===== config.mk =====
export PLATFORM = asap7
export DESIGN_NAME = serial_adder_seq
export DESIGN_NICKNAME = d
export VERILOG_FILES = /design/src/rtl/serial_adder_seq.sv
export SDC_FILE = /design/constraint.sdc
export NUM_CORES = 1
export LEC_CHECK = 0
export BUFFER_PORTS_ARGS = -buffer_cell BUFx2_ASAP7_75t_R
export CAP_MARGIN = 20
export CORE_MARGIN = 2.5
export CORE_UTILIZATION = 32
export CORNER = WC
export CTS_CLUSTER_DIAMETER = 8
export DETAILED_ROUTE_END_ITERATION = 10
export GPL_TIMING_DRIVEN = 0
export PLACE_DENSITY = 0.55
export SLEW_MARGIN = 0
export SYNTH_ARGS = -nofsm -noshare
export SYNTH_HDL_FRONTEND = slang
export SYNTH_SLANG_ARGS = --single-unit

===== constraint.sdc =====
# times in ps, capacitances in fF
create_clock -name clk -period 352 [get_ports clk]
set_input_delay 105.6 -clock clk [delete_from_list [all_inputs] [get_ports clk]]
set_output_delay 105.6 -clock clk [all_outputs]
set_load 0.5 [all_outputs]

===== src/rtl/serial_adder_seq.sv =====
// rtl/serial_adder_seq.sv - bit-serial adder with start/done handshake; optional ovf via SERIAL_ADD_OVF_EN
module serial_adder_seq #(
    parameter int WIDTH = 8
) (
    input  logic             clk,
    input  logic             rst,
    input  logic             start,
    input  logic [WIDTH-1:0] a,
    input  logic [WIDTH-1:0] b,
    input  logic             cin,
    output logic             busy,
    output logic             done,
    output logic [WIDTH-1:0] sum,
    output logic             cout
`ifdef SERIAL_ADD_OVF_EN
    ,
    output logic             ovf
`endif
);

    localparam int CW = $clog2(WIDTH);
    localparam logic [CW-1:0] LAST_CNT = CW'(WIDTH - 1);

    typedef enum logic [1:0] {
        S_IDLE = 2'd0,
        S_RUN  = 2'd1,
        S_DONE = 2'd2
    } state_t;

    state_t           state;
    logic [WIDTH-1:0] a_sh;
    logic [WIDTH-1:0] b_sh;
    logic [WIDTH-1:0] s_sh;
    logic             carry;
    logic [CW-1:0]    cnt;

    logic             bit_s;
    logic             carry_nxt;
    logic             last_bit;

    // Single full-adder cell working on the LSBs of the operand shift registers
    always_comb begin
        bit_s     = a_sh[0] ^ b_sh[0] ^ carry;
        carry_nxt = (a_sh[0] & b_sh[0]) | (carry & (a_sh[0] ^ b_sh[0]));
        last_bit  = (cnt == LAST_CNT);
    end

    // Control FSM plus datapath shift registers; all outputs are registered
    always_ff @(posedge clk) begin
        if (rst) begin
            state <= S_IDLE;
            a_sh  <= '0;
            b_sh  <= '0;
            s_sh  <= '0;
            carry <= 1'b0;
            cnt   <= '0;
            busy  <= 1'b0;
            done  <= 1'b0;
            sum   <= '0;
            cout  <= 1'b0;
`ifdef SERIAL_ADD_OVF_EN
            ovf   <= 1'b0;
`endif
        end else begin
            case (state)
                S_IDLE: begin
                    done <= 1'b0;
                    if (start) begin
                        a_sh  <= a;
                        b_sh  <= b;
                        carry <= cin;
                        s_sh  <= '0;
                        cnt   <= '0;
                        busy  <= 1'b1;
                        state <= S_RUN;
                    end
                end
                S_RUN: begin
                    // One result bit per cycle enters at the MSB and walks down
                    s_sh  <= {bit_s, s_sh[WIDTH-1:1]};
                    a_sh  <= a_sh >> 1;
                    b_sh  <= b_sh >> 1;
                    carry <= carry_nxt;
                    if (last_bit) begin
                        sum   <= {bit_s, s_sh[WIDTH-1:1]};
                        cout  <= carry_nxt;
`ifdef SERIAL_ADD_OVF_EN
                        // carry holds the carry into the MSB on this edge
                        ovf   <= carry ^ carry_nxt;
`endif
                        busy  <= 1'b0;
                        done  <= 1'b1;
                        state <= S_DONE;
                    end else begin
                        cnt <= cnt + CW'(1);
                    end
                end
                S_DONE: begin
                    // Start is ignored here; the next op can only begin from IDLE
                    done  <= 1'b0;
                    state <= S_IDLE;
                end
                default: begin
                    busy  <= 1'b0;
                    done  <= 1'b0;
                    state <= S_IDLE;
                end
            endcase
        end
    end

endmodule


Yosys cells after proc, flatten, opt, wreduce, memory -nomap -nowiden
Index checks and enable logic that the tools add are counted.
{"block": "word_totals", "regBits": 41, "inputBits": 20, "out_inout_bits": 11, "word_cells": 49}
{"block": "classes", "n_addsub": 1, "eq_ne": 6, "n_mux": 17, "n_bitwise": 7, "reduce_logical": 8}
{"operator": "8-bit case mux with 2 select lines", "count": 3}
{"operator": "8-bit two-way mux", "count": 3}
{"operator": "3-bit two-way mux", "count": 2}
{"operator": "2-bit != test (second input constant)", "count": 3}
{"operator": "3-bit case mux with 2 select lines", "count": 1}
{"operator": "2-bit AND reduction", "count": 3}
{"operator": "3-bit AND reduction", "count": 2}
{"operator": "2-bit two-way mux", "count": 2}
{"operator": "2-bit case mux with 2 select lines", "count": 1}
{"operator": "3-bit by 1-bit adder with 3-bit output (second input constant)", "count": 1}
{"operator": "3-bit equality test (second input constant)", "count": 1}
{"operator": "1-bit two-way mux", "count": 3}
{"operator": "1-bit case mux with 3 select lines", "count": 1}
{"operator": "1-bit AND", "count": 2}
{"operator": "2-bit by 1-bit equality test with 1-bit output (second input constant)", "count": 1}
{"operator": "2-bit equality test (second input constant)", "count": 1}
{"operator": "2-bit logical NOT", "count": 1}
{"operator": "1-bit inverter", "count": 2}
{"operator": "1-bit case mux with 2 select lines", "count": 1}
{"operator": "2-bit nonzero test", "count": 1}
{"operator": "2-bit OR reduction", "count": 1}
{"operator": "1-bit XOR", "count": 2}
{"operator": "1-bit OR", "count": 1}

Longest topological paths before layout
Gate-level depths: netlist of run 1.
{"block": "logic_depth", "depth_word": 4, "mapped_depth": 6, "mapped_depth_nobuf": 4}

Least setup slack after synthesis of run 1
OpenSTA, ideal clock, no wires.
{"block": "synth_timing", "path_type": "input to register", "startpoint": "input start", "endpoint": "register a_sh[2]", "setup_ps": 7.9, "arrival_ps": 323.0, "required_time_ps": 344.1, "slack_ps": 21.0, "stages": 6, "path_buffers": 3, "cell_sequence": "BUFx6f AND2x4 BUFx12f AO221x1 OA211x2 BUFx6f"}
{"block": "synth_between", "elab_chain_cells": 2}
{"element": "start: declaration", "line": "7", "text": "input logic start,"}
{"element": "2-bit != test (no source line)"}
{"element": "2-bit AND reduction (no source line)"}
{"element": "end signal: assignment", "line": "81", "text": "a_sh <= a_sh >> 1;"}
{"element": "end: declaration", "line": "31", "text": "logic [WIDTH-1:0] a_sh;"}
Every way passes these cells.
A chain may end at the register's enable or synchronous reset.

Final worst setup path of run 1
{"block": "layout_timing", "startpoint": "register state[0]", "endpoint": "register a_sh[0]"}
{"block": "layout_between", "elab_chain_cells": 3, "word_cells_on_any_way": 6, "cone_classes": "2 x eq/ne; 1 x mux; 3 x reduce/logical"}
{"element": "start: declaration", "line": "30", "text": "state_t state;"}
{"element": "start signal: assignment", "line": "51", "text": "state <= S_IDLE;"}
{"element": "start signal: assignment", "line": "75", "text": "state <= S_RUN;"}
{"element": "start signal: assignment", "line": "93", "text": "state <= S_DONE;"}
{"element": "2-bit by 1-bit equality test with 1-bit output or 2-bit logical NOT (tied branches)", "line": "65", "text": "case (state)"}
{"element": "2-bit nonzero test (no source line) or 2-bit != test (tied branches)"}
{"element": "2-bit AND reduction (no source line)"}
Several ways; a longest one is shown, not always the timed one.

==> impl_metrics.json, run 1 <==
{
  "antenna_cells": 0,
  "clock_latency_ps": 83,
  "chipWidth_um": 14.7,
  "hp-class": "in2reg",
  "cp.arrival_ps": 400,
  "slowest_stage": "DFFHQNx1",
  "fin_util_pct": 39.1,
  "leakage_nw": 448,
  "synth-seq-cells": 40,
  "clk_pin_slew_ps": 56,
  "wl_m4_um": 49,
  "synthArstFlopShare_pct": 0,
  "synthFlopType": "DFFHQNx1",
  "cp_num_buf_inv": 4,
  "antenna_left": 0,
  "max_slew.worst_pin.slew_ps": 87.7,
  "wl_m3_um": 267,
  "ios": 31,
  "maxCapViolCount": 0,
  "cts-root-buf": "BUFx2",
  "tritoncts": "done",
  "layout.cells.non_filler": 334,
  "grt_pass1_vias": 1928,
  "cts_num_sinks": 40,
  "period_share_pct": 96.0,
  "syn_to_final_growth_pct": 17.7,
  "swShare_pct": 23.9,
  "period_minus_slack_ps": 338,
  "internal_power_mw": 0.175,
  "path_cells": "BUFx6f -> INVx4 -> NAND2x1 -> BUFx3 -> OA211x2 -> BUFx2",
  "finalSetupTns_ps": 0,
  "grt_pass1_wl_um": 965,
  "initial_core_util_pct": 33.2,
  "timing.slew.headroom_pct": 72.6,
  "fin_nets": 284,
  "critPathKind": "reg2reg",
  "synth_cell_types": 30,
  "switchingPower_mw": 0.0550,
  "dp_hpwl_um": 434,
  "rows": 35,
  "powerDensity_nw_per_um2": 6460,
  "netlist_instances": 227,
  "fp.coreArea_um2": 91.3,
  "status": "finished, final reports clean",
  "syn_area_um2": 30.3,
  "crit_path_end_kind": "flop",
  "clock_path_buffers": 2,
  "via_per_inst": 5.97,
  "drc_errors": 0,
  "place.gp.congestion": 0.536,
  "drt_iter0_drc": 62,
  "finalHoldViolCount": 0,
  "clkPwrFrac_pct": 34.9,
  "grt-ovfl-total": 0,
  "io_buffers": 29,
  "dieArea_um2": 217,
  "syn_avg_cell_area_um2": 0.134,
  "finClkSkew_ps": 10.6,
  "fmax_ghz": 2.96,
  "wl_m2_um": 236,
  "synth_nets": 248,
  "die_h_um": 14.7,
  "design_area_um2": 35.7,
  "cp_max_fo": 10,
  "slew_viol_final": 0,
  "holdWs_ps": 36.3,
  "track_usage_pct": 3.53,
  "first_pass_iters": 3,
  "rsz0062_at_grt": "no",
  "max_stage_delay_ps": 90,
  "yosys_warnings": 1,
  "dpl_cell_area_um2": 34.5,
  "postCtsHoldBufs": 0,
  "grt_max_degree": 14,
  "ir_worst_vdd_uv": 1640,
  "h-tree-depth": 2,
  "cts_buffers": 5,
  "startpoint_type": "flop",
  "yosys.area.top_type_share_pct": 38.5,
  "yosysSeqAreaShare_pct": 38.5,
  "drt-total-wl_um": 595,
  "yosysTopAreaCell": "DFFHQNx1",
  "drive_gt1_share_pct": 40.9,
  "num_vias": 1994,
  "critPathRequiredTime_ps": 414,
  "placedCellCount": 326,
  "yosys-top-cells-area": "DFFHQNx1 38%, BUFx2 7.5%, AO221x1 7.2%",
  "setup_viol": 0,
  "critical_path.top_delay_family": "buffers and inverters",
  "comb_power_share_pct": 15.6,
  "routedWlPerCell_um": 1.78,
  "seqPwrFrac_pct": 49.5
}
[repair_timing]
item                       CTS  global route
gates cloned                 0             0
setup endpoints to repair    1            10
setup buffers                0             0
resized for setup            1             5
[registers in the layout, summed over array words and instances (netlist names)]
name	count
cout	1
state	2
busy	1
s_sh	7
a_sh	8
b_sh	8
cnt	3
sum	8
carry	1
done	1
[cell usage after synthesis (all sizes together) (2+ instances only)]
cell,n
AND2,3
AND4,10
AO21,2
AO22,2
AO221,15
AO32,10
AOI21,16
AOI211,9
BUF,45
DFFHQN,40
INV,43
NAND2,2
NOR2,3
OA211,17
OAI21,2
[routing by layer]
metal  share of wire (%)  vias to the layer above  GRT usage (%)
M3                    45                       77           6.32
M5                   7.1                        0           1.78
M6                     0                        0              0
M4                   8.2                       26           1.53
M7                     0                        -              0
M2                    40                     1049           7.75
M1                     -                      842              -
[power by group through the flow]
stage | registers (mW) | logic [mW] | clock network [mW]
floorplan | 0.118 | 0.0296 | 0
global placement | 0.118 | 0.0356 | 0
detailed placement | 0.118 | 0.0357 | 0
CTS | 0.114 | 0.0358 | 0.0822
global route | 0.114 | 0.0380 | 0.0851
finish | 0.114 | 0.0359 | 0.0805
[path summary, 6_finish.rpt]
check,start,slack [ps],end,cells after the start
max reg2reg,state[0],14,a_sh[0],6
min,rst,36,sum[3],2
min reg2reg,sum[7],84,sum[7],1
max,state[0],14,a_sh[0],6
[cells in the final DEF, fill, tap and decap left out]
cell type   n
NOR2x1      3
AND4x1     10
AO22x1      2
OR5x1       1
OR3x1       1
AOI211x1    9
OAI21x1     2
BUFx10      1
AO32x1     10
AND2x2      2
OA211x2    17
BUFx3       2
AO31x2      1
BUFx4f      3
NOR3x1      1
BUFx2      63
BUFx12f     1
XOR2x2      1
NAND2x1     2
INVx3       1
AO221x1    15
AO21x1      2
BUFx24      1
AND2x4      1
INVx4       1
INVx2       1
FAx1        1
BUFx6f     10
INVx1      41
DFFHQNx1   40
AND3x4      1
AOI21x1    16
OA21x2      1
[kinds of logic after synthesis]
family	after synthesis	share of synthesized area, %
buffers and inverters	88	20.3
AOI/OAI and AO/OA	75	32.3
DFF	40	38.5
and+or+nand+nor	22	7.74
xor gates and xnor gates	1	0.529
adders and majority gates	1	0.673
[cell type report]
type                            count  area [µm²]
Clock buffer                        7        1.01
Fill cell                         491        55.7
Clock inverter                      1      0.0729
Buffer                             45        4.36
Timing Repair Buffer               29        2.11
Sequential cell                    40        11.7
Inverter                           43        1.94
Tap cell                           70        2.04
Multi-Input combinational cell     99        12.5
[through the flow]
| step | total power, mW | setup WS (ps) |
|---|---|---|
| floorplan | 0.148 | 21.0 |
| global placement | 0.154 | -16.7 |
| detailed placement | 0.154 | -16.3 |
| CTS | 0.232 | 0.164 |
| global route | 0.238 | 0.236 |
| finish | 0.230 | 14.0 |
Power figures use the tool's default switching activity.
==> inputs of run 2 (changes only) <==
--- a/config.mk
+++ b/config.mk
@@ -11,4 +11,5 @@
 export CORE_UTILIZATION = 32
 export CORNER = WC
+export CTS_BUF_LIST = BUFx2_ASAP7_75t_R
 export CTS_CLUSTER_DIAMETER = 8
 export DETAILED_ROUTE_END_ITERATION = 10
==> constraint.sdc (replaced) <==
# times in ps, capacitances in fF
create_clock -name clk -period 352 [get_ports clk]
set_input_delay 105.6 -clock clk [delete_from_list [all_inputs] [get_ports clk]]
set_output_delay 105.6 -clock clk [all_outputs]
set_load 2 [all_outputs]
==> run 2 against run 1 <==
  * Non-clock buffer count grew 1
  * Total power fell by 13%
  * Routed wire length up 1.0%
  * Clock skew is 0.30 ps lower
  * Combinational power is essentially flat
  * Sequential share of layout area is 0.36 points higher
  * Clock power is 36% lower
  * Largest power group unchanged
==> impl_metrics.json, run 2 (synthesis gave the netlist of run 1 again) <==
{
  "swShare_pct": 27.6,
  "fillerInstances": 496,
  "max_slew.worst_pin.slew_ps": 87.4,
  "cts_buffers": 5,
  "dp_hpwl_um": 434,
  "powerDensity_nw_per_um2": 5710,
  "drt-total-wl_um": 601,
  "grt_max_degree": 14,
  "grt_pass1_vias": 1925,
  "crit_path_end_kind": "flop",
  "finalHoldViolCount": 0,
  "num_vias": 2012,
  "syn_to_final_growth_pct": 16.4,
  "antenna_cells": 0,
  "leakage_nw": 438,
  "grt_pass1_wl_um": 965,
  "hp-class": "in2reg",
  "first_pass_iters": 3,
  "ir_worst_vdd_uv": 1290,
  "cp_max_fo": 10,
  "period_minus_slack_ps": 339,
  "drc_errors": 0,
  "finalSetupTns_ps": 0,
  "grt-ovfl-total": 0,
  "internal_power_mw": 0.145,
  "cp.arrival_ps": 401,
  "dieArea_um2": 217,
  "critPathRequiredTime_ps": 414,
  "comb_power_share_pct": 17.9,
  "h-tree-depth": 2,
  "clkPwrFrac_pct": 25.4,
  "cts_num_sinks": 40,
  "postCtsHoldBufs": 0,
  "critPathKind": "reg2reg",
  "die_h_um": 14.7,
  "clk_pin_slew_ps": 62,
  "layout_commonest_cell": "BUFx2",
  "place.gp.congestion": 0.536,
  "routedWlPerCell_um": 1.79,
  "drive_gt1_share_pct": 41.5,
  "initial_core_util_pct": 33.2,
  "clock_path_buffers": 2,
  "switchingPower_mw": 0.0557,
  "finClkSkew_ps": 10.3,
  "seqPwrFrac_pct": 56.6,
  "clock_latency_ps": 83,
  "cts-root-buf": "BUFx2",
  "antenna_left": 0,
  "startpoint_type": "flop",
  "reg_top3": "a_sh x8, b_sh x8, sum x8",
  "tritoncts": "done",
  "drt_iter0_drc": 64,
  "fin_nets": 285,
  "setup_viol": 0,
  "timing.slew.headroom_pct": 72.7,
  "period_share_pct": 96.2,
  "maxCapViolCount": 0,
  "via_per_inst": 6.01,
  "ios": 31,
  "chipWidth_um": 14.7,
  "rows": 35,
  "placedCellCount": 326,
  "layout.cells.non_filler": 335,
  "fmax_ghz": 2.95,
  "fp.coreArea_um2": 91.3,
  "io_buffers": 29,
  "rsz0062_at_grt": "no",
  "track_usage_pct": 3.53,
  "slew_viol_final": 0,
  "status": "finished, final reports clean",
  "final_cell_mix": "63 x BUFx2, 40 x INVx1, 40 x DFFHQNx1, 17 x OA211x2, 16 x AOI21x1"
}
[run 2: final timing paths]
check | startpoint | end | slack [ps] | depth (start not counted)
max | state[1] | a_sh[6] | 13 | 5
min | rst | sum[3] | 36 | 2
max reg2reg | state[1] | a_sh[6] | 13 | 5
min reg2reg | sum[5] | sum[5] | 84 | 1
[run 2: area by class of cell]
| class | count | area, µm² | area share (%) |
|---|---|---|---|
| multi-input combinational | 99 | 12.5 | 35.4 |
| sequential | 40 | 11.7 | 33.0 |
| buffer | 45 | 4.36 | 12.4 |
| timing repair buffer | 30 | 2.20 | 6.24 |
| tap | 70 | 2.04 | 5.78 |
| inverter | 43 | 1.95 | 5.53 |
| clock buffer | 5 | 0.365 | 1.03 |
| clock inverter | 3 | 0.219 | 0.620 |
[run 2: repair_timing]
action	CTS	global route
gates resized for setup	1	7
setup buffers	0	1
endpoints found under the setup margin	1	12
[run 2: power groups by stage]
stage / clock [mW] / combinational, mW / sequential, mW
final: 0.0512 / 0.0362 / 0.114
after global routing: 0.0551 / 0.0383 / 0.115
after CTS: 0.0524 / 0.0360 / 0.114
after detailed placement: 0 / 0.0359 / 0.118
after global placement: 0 / 0.0358 / 0.118
after floorplan: 0 / 0.0298 / 0.118
[run 2: through the flow]
stage	hold slack (ps)	util (%)	power, mW	setup WS, ps	instance area (µm²)
after CTS	34.0	38.4	0.202	0.155	35.1
after detailed placement	85.0	37.7	0.154	-16.3	34.5
after global placement	85.7	37.7	0.154	-16.7	34.5
after floorplan	81.8	-	0.148	21.0	30.3
after global routing	33.3	38.6	0.208	0.110	35.3
final	35.9	38.6	0.202	13.4	35.3
[run 2: critical path, stage by stage (launching register included)]
cell      delay (ps)
DFFHQNx1          92
BUFx6f            37
BUFx2             52
BUFx4f            48
AND4x1            51
AO31x2            37
[run 2: layer usage]
layer / track usage (%) / routed length (µm) / vias up
M1: - / - / 844
M2: 7.75 / 240 / 1061
M3: 6.31 / 270 / 80
M4: 1.53 / 48 / 27
M5: 1.78 / 41 / 0
M6: 0 / 0 / 0
M7: 0 / 0 / -
